`config.mk`:
```
export PLATFORM = ihp-sg13g2
export DESIGN_NAME = imem_loader
export DESIGN_NICKNAME = d
export VERILOG_FILES = /design/src/rtl/imem_loader.sv
export SDC_FILE = /design/constraint.sdc
export NUM_CORES = 1
export LEC_CHECK = 0
export ABC_AREA = 1
export BUFFER_PORTS_ARGS = -buffer_cell sg13g2_buf_1
export CORE_MARGIN = 20
export CORE_UTILIZATION = 35
export CTS_CLUSTER_SIZE = 7
export DETAILED_ROUTE_END_ITERATION = 10
export PLACE_DENSITY = 0.56
export SYNTH_ARGS = -nofsm -noshare
export SYNTH_HDL_FRONTEND = slang
export SYNTH_SLANG_ARGS = --single-unit
```
`constraint.sdc`:
```
create_clock -name sys_clk -period 2.7 [get_ports sys_clk]
set_clock_uncertainty 0.2 [all_clocks]
set_input_delay 0 -clock sys_clk [delete_from_list [all_inputs] [get_ports sys_clk]]
set_output_delay 0 -clock sys_clk [all_outputs]
set_load 0.1 [all_outputs]
```
`src/rtl/imem_loader.sv`:
```
// rtl/imem_loader.sv - boot-time loader writing a framed RX byte stream into instruction memory
// Frame: LEN_LO LEN_HI, 4*N little-endian payload bytes, XOR checksum; CPU held until done.
module imem_loader #(
  parameter int ADDR_WIDTH     = 14,
  parameter int TIMEOUT_CYCLES = 1000000
) (
  input  logic                  sys_clk,
  input  logic                  rst_n,
  input  logic                  load_req,
  input  logic                  rx_valid,
  input  logic [7:0]            rx_data,
  output logic                  imem_we,
  output logic [ADDR_WIDTH-1:0] imem_addr,
  output logic [31:0]           imem_wdata,
  output logic                  cpu_hold,
  output logic                  load_done,
  output logic                  load_err,
  output logic [ADDR_WIDTH:0]   words_written
);

  localparam int              GAP_W     = $clog2(TIMEOUT_CYCLES) + 1;
  // Leaving the cycle at this count with no byte means the counter reaches TIMEOUT_CYCLES-1.
  localparam logic [GAP_W-1:0] GAP_LAST  = GAP_W'(TIMEOUT_CYCLES - 2);
  localparam logic [32:0]     MAX_WORDS = 33'd1 << ADDR_WIDTH;

  typedef enum logic [2:0] {
    S_IDLE,
    S_LEN_LO,
    S_LEN_HI,
    S_DATA,
    S_CSUM,
    S_ERR
  } state_t;

  state_t           state;
  state_t           state_nx;
  logic [7:0]       len_lo;
  logic [15:0]      word_cnt;
  logic [1:0]       byte_idx;
  logic [23:0]      word_buf;
  logic [7:0]       csum;
  logic [GAP_W-1:0] gap;

  logic in_frame;
  logic accept;
  logic timeout;
  logic start;
  logic len_bad;
  logic word_end;
  logic last_word;
  logic csum_ok;

  assign in_frame  = (state == S_LEN_LO) || (state == S_LEN_HI) ||
                     (state == S_DATA)   || (state == S_CSUM);
  assign accept    = in_frame && rx_valid;
  assign timeout   = in_frame && !rx_valid && (gap == GAP_LAST);
  assign start     = load_req && ((state == S_IDLE) || (state == S_ERR));
  assign len_bad   = ({rx_data, len_lo} == 16'd0) ||
                     ({17'd0, rx_data, len_lo} > MAX_WORDS);
  assign word_end  = (state == S_DATA) && accept && (byte_idx == 2'd3);
  assign last_word = (32'(words_written) + 32'd1) == 32'(word_cnt);
  assign csum_ok   = (rx_data == csum);

  assign cpu_hold  = (state != S_IDLE);
  assign load_err  = (state == S_ERR);

  always_ff @(posedge sys_clk or negedge rst_n) begin
    if (!rst_n) begin
      state <= S_IDLE;
    end else begin
      state <= state_nx;
    end
  end

  always_comb begin
    state_nx = state;
    case (state)
      S_IDLE: begin
        if (start) state_nx = S_LEN_LO;
      end
      S_LEN_LO: begin
        if (accept)       state_nx = S_LEN_HI;
        else if (timeout) state_nx = S_ERR;
      end
      S_LEN_HI: begin
        if (accept)       state_nx = len_bad ? S_ERR : S_DATA;
        else if (timeout) state_nx = S_ERR;
      end
      S_DATA: begin
        if (word_end && last_word) state_nx = S_CSUM;
        else if (timeout)          state_nx = S_ERR;
      end
      S_CSUM: begin
        if (accept)       state_nx = csum_ok ? S_IDLE : S_ERR;
        else if (timeout) state_nx = S_ERR;
      end
      S_ERR: begin
        if (start) state_nx = S_LEN_LO;
      end
      default: state_nx = S_IDLE;
    endcase
  end

  always_ff @(posedge sys_clk or negedge rst_n) begin
    if (!rst_n) begin
      imem_we       <= 1'b0;
      imem_addr     <= '0;
      imem_wdata    <= '0;
      load_done     <= 1'b0;
      words_written <= '0;
      len_lo        <= '0;
      word_cnt      <= '0;
      byte_idx      <= '0;
      word_buf      <= '0;
      csum          <= '0;
      gap           <= '0;
    end else begin
      imem_we   <= 1'b0;
      load_done <= (state == S_CSUM) && accept && csum_ok;
      if (start) begin
        words_written <= '0;
        csum          <= '0;
        byte_idx      <= '0;
        word_buf      <= '0;
        gap           <= '0;
      end else if (in_frame) begin
        if (accept)               gap <= '0;
        else if (gap != GAP_LAST) gap <= gap + 1'b1;

        if ((state == S_LEN_LO) && accept) len_lo   <= rx_data;
        if ((state == S_LEN_HI) && accept) word_cnt <= {rx_data, len_lo};

        if ((state == S_DATA) && accept) begin
          csum     <= csum ^ rx_data;
          byte_idx <= byte_idx + 2'd1;
          case (byte_idx)
            2'd0: word_buf[7:0]   <= rx_data;
            2'd1: word_buf[15:8]  <= rx_data;
            2'd2: word_buf[23:16] <= rx_data;
            default: begin
              // Word index and words_written are the same count; it never exceeds N-1 here.
              imem_we       <= 1'b1;
              imem_addr     <= words_written[ADDR_WIDTH-1:0];
              imem_wdata    <= {rx_data, word_buf};
              words_written <= words_written + 1'b1;
            end
          endcase
        end
      end
    end
  end

endmodule

```
After elaboration in Yosys (flattened, before gate mapping)
Index checks and enable logic that the tools add are counted.
{"block": "word_totals", "ff_bits": 145, "input_bits": 12, "output_inout_bits": 65, "wordCells": 107}
{"block": "op_classes", "addsub": 4, "magnitude_cmp": 1, "n_eq_ne": 14, "muxes": 33, "bitwise": 3, "reduce_logical": 38}
{"operator": "two-way mux 21 bit", "count": 4}
{"operator": "two-way mux 24 bit", "count": 3}
{"operator": "two-way mux 15 bit", "count": 4}
{"operator": "two-way mux 8 bit", "count": 6}
{"operator": "two-way mux 3 bit", "count": 8}
{"operator": "adder 21 x 1 -> 21 bit, second input constant", "count": 1}
{"operator": "equality test 21 x 20 -> 1 bit, second input constant", "count": 1}
{"operator": "inequality test 21 x 20 -> 1 bit, second input constant", "count": 1}
{"operator": "AND reduction 3 bit", "count": 6}
{"operator": "adder 15 x 1 -> 16 bit, second input constant", "count": 1}
{"operator": "equality test 16 bit", "count": 1}
{"operator": "greater-than comparator 16 x 15 -> 1 bit, second input constant", "count": 1}
{"operator": "logical NOT 16 bit", "count": 1}
{"operator": "adder 15 x 1 -> 15 bit, second input constant", "count": 1}
{"operator": "one-hot mux 3 bit (5 select lines)", "count": 1}
{"operator": "logical AND 1 bit", "count": 11}
{"operator": "nonzero test 2 bit", "count": 5}
{"operator": "equality test 8 bit", "count": 1}
{"operator": "bitwise XOR 8 bit", "count": 1}
{"operator": "equality test 3 x 2 -> 1 bit, second input constant", "count": 2}
{"operator": "equality test 3 bit, second input constant", "count": 2}
{"operator": "two-way mux 2 bit", "count": 3}
{"operator": "nonzero test 3 bit", "count": 2}
{"operator": "logical OR 1 bit", "count": 5}
{"operator": "other kinds (14)", "count": 21}

Longest topological paths before layout
Gate-level depths: netlist (run 1).
{"block": "depth", "ltp_word": 10, "mapped_depth": 16, "depth_no_buf": 16}

Worst setup path before layout (run 1)
OpenSTA, ideal clock, no wires.
{"block": "synth_path", "path_type": "flip-flop to flip-flop", "from": "register state[2]", "to": "register gap[14]", "setup_ns": 0.124, "t_arrival_ns": 2.201, "required_time_ns": 2.376, "path_slack_ns": 0.175, "stages_incl_launch_ff": 13, "path_buffers": 0, "period_less_slack_ns": 2.525, "path_cell_list": "dfrbpq_1 -> inv_1 -> nor3_1 -> inv_1 -> nand2_1 -> nand2_1 -> inv_1 -> nor2_1 -> inv_1 -> nor2_1 -> nor4_1 -> o21ai_1 -> a21oi_1"}
{"block": "synth_between", "elab_cells_between_ends": 18, "cone_classes": "5 x eq/ne; 3 x mux; 10 x reduce/logical"}
{"element": "from (decl)", "line": "35", "rtl": "state_t state;"}
{"element": "from (signal assigned)", "line": "71", "rtl": "state <= state_nx;"}
{"element": "equality test 3 bit *"}
{"element": "via load_err", "line": "17", "rtl": "output logic load_err,"}
{"element": "logical OR 1 bit *", "line": "57", "rtl": "assign start = load_req && ((state == S_IDLE) || (state == S_ERR));"}
{"element": "logical AND 1 bit *", "line": "57"}
{"element": "nonzero test 3 bit (no source line) / nonzero test 2 bit (equally long branches)"}
{"element": "AND reduction 2 bit (no source line)"}
{"element": "to (signal assigned)", "line": "128", "rtl": "else if (gap != GAP_LAST) gap <= gap + 1'b1;"}
{"element": "to (decl)", "line": "42", "rtl": "logic [GAP_W-1:0] gap;"}
The timed path passes the listed nets; every way through them passes the cells marked *. The select of a mux whose other input is x is not followed.
A chain may end at the register's enable or synchronous reset.

Worst setup path after layout (run 1)
{"block": "layout_path", "from": "register words_written[0]", "to": "register state[2]"}
{"block": "layout_between", "elab_chain_cells": 5}
{"element": "from (decl)", "line": "18", "rtl": "output logic [ADDR_WIDTH:0] words_written"}
{"element": "from (signal assigned)", "line": "145", "rtl": "words_written <= words_written + 1'b1;"}
{"element": "adder 15 x 1 -> 16 bit", "line": "61", "rtl": "assign last_word = (32'(words_written) + 32'd1) == 32'(word_cnt);"}
{"element": "equality test 16 bit", "line": "61"}
{"element": "logical AND 1 bit", "line": "90", "rtl": "if (word_end && last_word) state_nx = S_CSUM;"}
{"element": "two-way mux 3 bit", "line": "90"}
{"element": "one-hot mux 3 bit (5 select lines)", "line": "77", "rtl": "case (state)"}
Every way passes these cells.

==> summary.md, run 1 <==
| Metric | Value |
|---|---|
| Final ANT Viol Nets | 0 |
| Kind of critical path | reg2reg |
| WHS Endpoint | word_cnt[13] |
| Pin slew with the least headroom to its limit | 443 ps |
| Pwr/cell area | around 480 nW/um2 |
| Number of antenna violations at the first check in global routing | 0 |
| Worst R2R End | state[2] |
| Post-synthesis xor/xnor area fraction | 0.0330 |
| Critical path buffers and inverters | 0 |
| Hold Crit Class | in2reg |
| DRC | 0 |
| Post-Layout Cell Count | around 870 |
| # rows | 48 |
| Most used cell, CP | nand3_1 |
| Syn_nets | 695 |
| Seq cells post-synth | 145 |
| Hold Crit Depth | 4 |
| Worst-case reg-to-reg path depth | 14 |
| Crit-path max FO | 6 |
| Nature of the critical path endpoint | register |
| Compound-Gate Fraction of Synth Area | 0.0897 |
| Utilization after layout | 0.433 |
| DR WL Metal4 | 179 um |
| Initial DRC count | around 150 |
| CP Data Required Time | 2750 ps |
| All-layer global routing usage | 0.0600 |
| Crit path DAT | 2270 ps |
| Post-synthesis share of cell area spent on and, or, nand and nor gates | 0.183 |
| Via count | 5,036 |
| RSZ-0062 raised after global routing | no |
| Syn Inst Count | 683 |
| Clock Tree Root | buf_8 |
| CTS max path bufs | 3 |
| R2R Setup Slk | between 400 and 500 ps |
| CP top delay family | simple AND/OR/NAND/NOR gates |
| Antenna cell count | 0 |
| H-tree lvl count | 5 |
| CP peak stage delay | 270 ps |
| Total iterations of the first detailed-routing run | 4 |
| CP cell instances | nand2_2 -> nor3_2 -> nand4_1 -> nor3_2 -> nand3_1 -> nor3_2 -> nand3_1 -> nand2_1 -> nand3_1 -> nor2_2 -> nand2_2 -> nand2_1 -> nand2_1 -> nand3_1 |
| CTS tree | built |
| Post-synthesis sequential area ratio | 0.598 |
| Crit path launch type | register |
| Post-route setup slack | 484 ps |
| Tap Count | 0 |
| Design area | roughly 14,000 um2 |
| Mux contribution to synthesized area | 0.0489 |
| Placed instance count | slightly below 800 |
| Fin crit period | between 2000 and 2500 ps |
| Leakage | 1260 nW |
| Max Transition Viols Final | 0 |
| Top-level I/O count | 77 |
| Post-route setup TNS | 0 ps |
| Max-fanout violation count | 1 |
| Crit-path slowest cell | nand4_1 |
| Failing checks | max-fanout violations |
| Global route total overflow | 0 |
| Slew headroom | 0.823 |
| Final setup fails | 0 |
| Vias per Instance | roughly 5.8 |
| Reg clk slew, reported paths | ~20 ps |
| Synth cell types | 24 |
| Share of the synthesized area in the top cell type | 0.598 |
| Num CTS Buffers | 49 |
| CTS sink cnt | 145 |
| Max-cap violations | 0 |
| First-pass GRT wire length | 35.2 mm |
| Avg WL per Cell | 25.4 um |
| Final Wtd Congestion | 0.528 |
| Post_cts resized | 0 |
| Total Nets Final | 868 |
| YS warnings | 1 |
| Hold path start | rx_data[5] |
| Vias in the first global route | approximately 5,400 |
| Die area | ~50,000 um2 |
| Mapped Avg Cell Area | 17.4 um2 |
| FF-to-FF Start | words_written[0] |
| Synth area leaders | dfrbpq_1 60%, nand2_1 7.1%, o21ai_1 5.3% |
| Mapped Area | 11,900 um2 |
| Placed Area | ~13,000 um2 |
| Status | finished, violations left |
| P&R area growth vs syn | 21.7% |
| Biggest area consumer among synthesized cells | dfrbpq_1 |
| Final HPWL DP | approximately 17 mm |
| Setup WS pre-CTS | between 500 and 600 ps |
| Die Height | 224 um |
| Share of cells above drive strength 1 | 0.0702 |
| Max Freq | 451 MHz |
| Largest family of logic cells by synthesized area | simple AND/OR/NAND/NOR gates |
| Largest net degree at the start of global routing | 17 |
| I/O Buffers | 76 |
| Core Area | between 30,000 and 40,000 um2 |
| Final hold violation count | 0 |
| Initial core utilization | 0.356 |
| Metal3 wire len | 10.4 mm |
| Die X | between 200 and 250 um |
| Wl on Metal2 | 11.5 mm |
| Clock latency on the worst-skew pair | 370 ps |
| Maximum vdd ir drop | 4.53 mV |
| Tcrit/Tclk final | 0.821 |
| Final wirelength | 22.1 mm |
[cell families (layout without fill, tap and decap cells)]
kind of cell	count (synthesis)	count (layout)
XOR/XNOR	27	27
AO/OA/AOI/OAI	115	115
buffers and inverters	97	283
flip-flops	145	145
AND/OR/NAND/NOR	267	267
multiplexers	32	32
[worst max-delay path by stage]
| stage | startpoint | depth (start not counted) | slack, ps | endpoint |
|---|---|---|---|---|
| detailed placement | words_written[0] | 13 | 510 | state[0] |
| global route | words_written[0] | 13 | 190 | state[0] |
| CTS | words_written[0] | 13 | 470 | state[0] |
| floorplan | state[2] | 12 | 170 | gap[14] |
| finish | words_written[0] | 14 | 480 | state[2] |
| global placement | words_written[0] | 14 | 570 | state[2] |
[synth_stat cells (all sizes together)]
cell type,n
nand2,121
a21oi,41
a21o,3
inv,75
nand2b,4
nor2b,5
buf,22
nor4,7
nand3b,1
xnor2,13
nor3,22
o21ai,69
dfrbpq,145
and3,2
xor2,14
nand4,12
a221oi,2
nand3,19
nor2,74
mux2,32
[worst register-to-register path, stage by stage, from the launching register on]
cell and delay [ps]:
dfrbpq_1 260, nand2_2 100, nor3_2 150, nand4_1 270
nor3_2 160, nand3_1 200, nor3_2 170, nand3_1 160
nand2_1 60, nand3_1 100, nor2_2 80, nand2_2 70
nand2_1 40, nand2_1 50, nand3_1 40
[final cells by class]
type,instances,area (um2)
sequential,145,7100
multi-input combinational,441,4210
timing repair buffer,144,1150
clock buffer,49,1500
clock inverter,15,81.6
inverter,75,410
fill,2015,18900
[registers in the layout (all words and copies together), names as in the netlist]
register / count
imem_addr: 14
byte_idx: 2
word_buf: 24
gap: 21
imem_we: 1
len_lo: 8
words_written: 15
load_done: 1
word_cnt: 16
state: 3
csum: 8
imem_wdata: 32
[placed cells by master, fill, tap and decap left out, types with 13 or more instances in the layout]
master and n:
dfrbpq_1 145, buf_1 132, nand2_1 116, inv_1 89
nor2_1 72, o21ai_1 69, a21oi_1 41, buf_8 33
mux2_1 32, nand3_1 19, nor3_1 18, buf_16 16
xor2_1 14, xnor2_1 13
[metal layers]
layer | vias to the layer above | global-route usage | part of all wire
Metal4 | 0 | 0 | 0.0081
Metal2 | 2258 | 0.141 | 0.52
Metal3 | 37 | 0.103 | 0.47
Metal5 | - | 0 | 0
Metal1 | 2741 | - | -
[power by group]
group | internal (mW) | switching (mW) | total [mW]
Clock | 1.77 | 0.762 | 2.53
Combinational | 0.273 | 0.602 | 0.875
Sequential | 3.44 | 0.144 | 3.58
[metrics by stage]
stage | power [mW] | hold WS [ps]
finish | 6.99 | 71.6
global route | 7.27 | 77.3
CTS | 7.04 | 57.4
detailed placement | 4.48 | 36.4
global placement | 4.48 | 66.3
floorplan | 4.19 | -103
[timing repair]
item,in CTS,in global routing
hold endpoints to repair,72,0
hold buffers,12,0
setup buffers,0,0
(Power assumes the default switching activity.)
==> run 2: changes to the inputs <==
- clock period: 2.7 -> 2.1 ns (I/O delays scaled with it)
==> run 2 against run 1 <==
The run still ends with max-fanout violations unresolved. Maximum frequency is 13% higher. Utilization up 0.66 points. Final area grew 1.5%. Non-clock buffer count grew 23. Cell count grew 2.6%. Worst hold slack got worse by 15 ps. Sequential power rose by 29%. Largest power group unchanged. Highest routed layer is now Metal5.
==> summary.md, run 2 (same netlist as run 1, synthesis figures left out) <==
| Metric | Value |
|---|---|
| Worst-case reg-to-reg path depth | 15 |
| Num CTS Buffers | 49 |
| Worst R2R End | state[2] |
| Final ANT Viol Nets | 0 |
| Die area | 50,300 um2 |
| Hold path start | load_req |
| Top-level I/O count | 77 |
| Total Nets Final | between 800 and 900 |
| Largest Register | imem_wdata |
| Initial DRC count | 183 |
| Crit-path max FO | 4 |
| Final hold violation count | 0 |
| Avg WL per Cell | 25.1 um |
| CTS tree | built |
| FF-to-FF Start | words_written[1] |
| Max Freq | between 500 and 600 MHz |
| Die Height | 224 um |
| Max-fanout violation count | 1 |
| Die X | 224 um |
| Biggest regs | imem_wdata x32, word_buf x24, gap x21 |
| All-layer global routing usage | 0.0599 |
| CP Data Required Time | between 2000 and 2500 ps |
| Number of antenna violations at the first check in global routing | 0 |
| Antenna cell count | 0 |
| Global route total overflow | 0 |
| # rows | 48 |
| Placed Area | 12,800 um2 |
| Max Transition Viols Final | 0 |
| Clock Tree Root | buf_8 |
| RSZ-0062 raised after global routing | yes |
| CTS sink cnt | 145 |
| Most common cell after layout, fill and taps aside | buf_1 |
| R2R Setup Slk | 150 ps |
| Crit path DAT | 1990 ps |
| Crit path launch type | register |
| First-pass GRT wire length | 35.3 mm |
| Share of cells above drive strength 1 | 0.0874 |
| WHS Endpoint | state[2] |
| CTS max path bufs | 3 |
| Tap Count | 0 |
| Initial core utilization | 0.356 |
| Slew headroom | 0.822 |
| I/O Buffers | 76 |
| DRC | 0 |
| P&R area growth vs syn | 23.6% |
| Largest net degree at the start of global routing | 17 |
| Total iterations of the first detailed-routing run | 4 |
| Pwr/cell area | between 600 and 700 nW/um2 |
| Final Wtd Congestion | 0.528 |
| Status | finished, violations left |
| Hold Crit Depth | 4 |
| Vias in the first global route | 5,530 |
| Worst hold margin | 56.4 ps |
| Maximum vdd ir drop | ~12 mV |
| H-tree lvl count | 5 |
| Max reg flops | 32 |
| Final HPWL DP | 17.1 mm |
| Final wirelength | 22.4 mm |
| Failing checks | max-fanout violations |
| Design area | 14,700 um2 |
| Commonest non-fill, non-tap cells in the layout | 151 x buf_1, 140 x dfrbpq_1, 114 x nand2_1, 88 x inv_1 |
| Hold Crit Class | in2reg |
| Fin crit period | about 2000 ps |
| Clock latency on the worst-skew pair | 370 ps |
| Reg clk slew, reported paths | 20 ps |
| Power, Total | between 9 and 10 mW |
| Leakage | 1250 nW |
| Vias per Instance | 5.78 |
| Via count | 5,154 |
| Final setup fails | 0 |
| Core Area | 33,400 um2 |
| Nature of the critical path endpoint | register |
| Max-cap violations | 0 |
| Pin slew with the least headroom to its limit | 447 ps |
| Tcrit/Tclk final | 0.930 |
| Filler Cell Count | 2,000 |
| Kind of critical path | reg2reg |
## run 2: cell types whose count changed in the layout (fill, tap and decap cells not counted), moves of 3 or more
cell | before | now
buf_1 | 132 | 151
dfrbpq_1 | 145 | 140
dfrbpq_2 | 0 | 5
buf_2 | 0 | 4
nor2_1 | 72 | 69
nor2_2 | 2 | 5
## run 2: where the power goes
part	internal [mW]	switching, mW
logic	0.373	0.785
clock network	2.28	0.976
registers	4.42	0.192
total	7.07	1.95
## run 2: layout make-up
type | instances | area [um2] | area share
inverter | 75 | 412 | 0.0281
multi-input combinational | 441 | 4240 | 0.289
timing repair buffer | 167 | 1330 | 0.0905
sequential | 145 | 7110 | 0.484
clock buffer | 49 | 1500 | 0.102
clock inverter | 15 | 81.6 | 0.00556
## run 2: worst max-delay path by stage
stage / cells past startpoint / end / from / slack, ps
after CTS: 14 / state[2] / words_written[0] / 140
final: 15 / state[2] / words_written[1] / 150
after global routing: 14 / state[2] / words_written[1] / -30
after detailed placement: 14 / state[2] / words_written[0] / 150
after floorplan: 14 / state[2] / words_written[0] / -60
after global placement: 8 / imem_wdata[23] / state[0] / 190
## run 2: metrics by stage
step,utilization,cells,TNS (ps),worst slack [ps]
2_1_floorplan,-,683,-153,-61.3
3_3_place_gp,0.384,807,0,194
3_5_place_dp,0.384,807,0,149
4_1_cts,0.437,883,0,138
5_1_grt,0.440,892,-134,-34.0
6_report,0.440,892,0,147
## run 2: routing by layer
layer / global-route usage / vias to the layer above / wire length [um] / part of all wire
Metal5: 0 / - / 43 / 0.0019
Metal4: 0 / 3 / 398 / 0.018
Metal3: 0.103 / 54 / 10600 / 0.47
Metal2: 0.140 / 2324 / 11400 / 0.51
Metal1: - / 2773 / - / -
## run 2: worst max-delay path, stage by stage (launching register included)
cell      delay, ps
dfrbpq_2        200
nand2_2          70
nor3_2           80
nand4_1         160
nor3_2          130
nand3_1         220
buf_1           120
nand2_1          30
nand2_1          90
xor2_1          100
nand3_1         130
nor2_2           80
nand2_2          80
nand2_1          40
nand2_1          60
nand3_1          40
## run 2: repair_timing
action                                 4_1_cts  5_1_grt
hold buffers                                12        0
endpoints found under the hold margin       82        0
setup endpoints to repair                    0        8
setup buffers                                0        9
gates resized for setup                      0        7
==> run 3: changes to the inputs <==
- CORE_MARGIN: 20 -> not set
- PLACE_DENSITY: 0.56 -> 0.65
==> run 3 against run 2 <==
The run ends with negative hold slack, max-fanout violations unresolved. Die area shrank 4.4%. Non-clock buffer count grew 3. Cell count grew 0.34%. Maximum frequency shrank 6.6%. Count of clock-buffer cells in the layout is the same. Utilization grew 0.18 points. Register-to-register slack lost 140 ps. Critical path type unchanged. Largest cell class unchanged. Largest power group unchanged.
==> summary.md, run 3 (same netlist as run 1, synthesis figures left out) <==
| Metric | Value |
|---|---|
| CTS tree | built |
| Post-route setup slack | between 8 and 9 ps |
| Placed Area | about 13,000 um2 |
| RSZ-0062 raised after global routing | yes |
| Die X | 219 um |
| Share of cells above drive strength 1 | 0.0950 |
| Leakage | 1250 nW |
| Wl on Metal2 | around 12 mm |
| Tcrit/Tclk final | 0.996 |
| Kind of critical path | reg2reg |
| Total Nets Final | just under 900 |
| Crit path DAT | roughly 2100 ps |
| Worst R2R End | state[0] |
| Final HPWL DP | ~17 mm |
| CTS max path bufs | 3 |
| Max-cap violations | 0 |
| Tap Count | 0 |
| Final ANT Viol Nets | 0 |
| # rows | 48 |
| Top-level I/O count | 77 |
| Final Wtd Congestion | 0.460 |
| Status | finished, violations left |
| Max reg flops | 32 |
| Nature of the critical path endpoint | register |
| Max Freq | 478 MHz |
| Avg WL per Cell | between 20 and 30 um |
| DRC | 0 |
| Antenna cell count | 0 |
| CTS sink cnt | roughly 150 |
| Critical path buffers and inverters | 1 |
| Global route total overflow | 0 |
| Vias in the first global route | around 5,400 |
| All-layer global routing usage | 0.0618 |
| Fin crit period | 2090 ps |
| Commonest non-fill, non-tap cells in the layout | 157 x buf_1, 140 x dfrbpq_1, 109 x nand2_1, 88 x inv_1, 69 x o21ai_1 |
| Number of antenna violations at the first check in global routing | 0 |
| Clock latency on the worst-skew pair | 370 ps |
| Crit-path max FO | 5 |
| FF-to-FF Start | words_written[0] |
| Worst hold margin | -25.0 ps |
| H-tree lvl count | 5 |
| CP Data Required Time | 2130 ps |
| Initial DRC count | between 200 and 250 |
| Pwr/cell area | 613 nW/um2 |
| Max Transition Viols Final | 0 |
| Final hold violation count | 3 |
| Slew headroom | 0.820 |
| Hold Crit Class | in2async |
| DR WL Metal4 | 318 um |
| R2R Setup Slk | 9 ps |
| Biggest regs | imem_wdata x32, word_buf x24, gap x21 |
| Pin slew with the least headroom to its limit | 450 ps |
| Highest Signal Layer | Metal4 |
| Die Height | 219 um |
| Worst-case reg-to-reg path depth | 14 |
| Metal3 wire len | 10.0 mm |
| Most common cell after layout, fill and taps aside | buf_1 |
| Core Area | about 33,000 um2 |
| Maximum vdd ir drop | between 9 and 10 mV |
| Crit path launch type | register |
| First-pass GRT wire length | 34.7 mm |
| CP cell instances | nand2_2 -> nor3_2 -> nand4_1 -> nor3_2 -> nand3_1 -> nor3_2 -> nand3_1 -> buf_1 -> nand3_1 -> nand2_2 -> nor2_2 -> nand2_2 -> nand2_1 -> nand4_1 |
| Clock Tree Root | buf_8 |
| Final wirelength | 22.7 mm |
| P&R area growth vs syn | 24.1% |
| Via count | roughly 5,300 |
| Total iterations of the first detailed-routing run | 4 |
| I/O Buffers | between 70 and 80 |
| Final setup fails | 0 |
| Largest Register | imem_wdata |
| Setup WS pre-CTS | 91.5 ps |
| Crit-path slowest cell | dfrbpq_2 |
| Reg clk slew, reported paths | 30 ps |
| Largest net degree at the start of global routing | 17 |
| Num CTS Buffers | 49 |
| Failing checks | negative hold slack, max-fanout violations |
| Vias per Instance | 5.90 |
| Initial core utilization | 0.356 |
| CP top delay family | simple AND/OR/NAND/NOR gates |
| Critical path origin | words_written[0] |
| Die area | 48,100 um2 |
| CP peak stage delay | 210 ps |
| Max-fanout violation count | 1 |
| Design area | 14,700 um2 |
==> run 3: changes by cell type in the layout (fill, tap and decap cells not counted), moves of 3 or more <==
cell / delta
nand2_1: -5
nor2_1: -4
nor2_2: +4
buf_2: -3
nand2_2: +5
buf_1: +6
==> run 3: metal layers <==
layer	GRT usage	vias up
Metal3	0.101	61
Metal4	0	0
Metal5	0	-
Metal1	-	2781
Metal2	0.151	2439
==> run 3: power by group <==
part / switching (mW) / internal, mW
Clock: 0.987 / 2.28
Sequential: 0.186 / 4.42
Combinational: 0.794 / 0.365
==> run 3: metrics by stage <==
stage          setup TNS [ps]  instances  power (mW)  utilization
6_report                    0        895        9.03        0.442
5_1_grt                  -492        895        9.38        0.442
4_1_cts                     0        876        9.06        0.435
3_5_place_dp                0        800        5.77        0.382
3_3_place_gp                0        800        5.74        0.382
2_1_floorplan            -153        683        5.39            -
==> run 3: final cells by class <==
| type | instances | area, um2 |
|---|---|---|
| Fill cell | 1980 | 18600 |
| Sequential cell | 145 | 7110 |
| Multi-Input combinational cell | 441 | 4290 |
| Clock buffer | 49 | 1500 |
| Timing Repair Buffer | 170 | 1340 |
| Inverter | 75 | 412 |
| Clock inverter | 15 | 81.6 |
==> run 3: worst max path at each step <==
stage	endpoint	cells past startpoint
3_5_place_dp	gap[18]	14
2_1_floorplan	state[2]	14
4_1_cts	gap[20]	13
6_report	state[0]	14
5_1_grt	state[0]	14
3_3_place_gp	state[2]	15
==> run 3: what timing repair did <==
item                       CTS  global route
setup endpoints to repair    0            18
setup buffers                0            19
gates resized for setup      0            17
hold buffers                12             0
hold endpoints to repair    69             0
==> run 3: worst register-to-register path: stages, from the launching register on <==
cell and delay, ps:
dfrbpq_2 210, nand2_2 80, nor3_2 120, nand4_1 160
nor3_2 130, nand3_1 190, nor3_2 160, nand3_1 190
buf_1 120, nand3_1 60, nand2_2 50, nor2_2 70
nand2_2 90, nand2_1 50, nand4_1 70
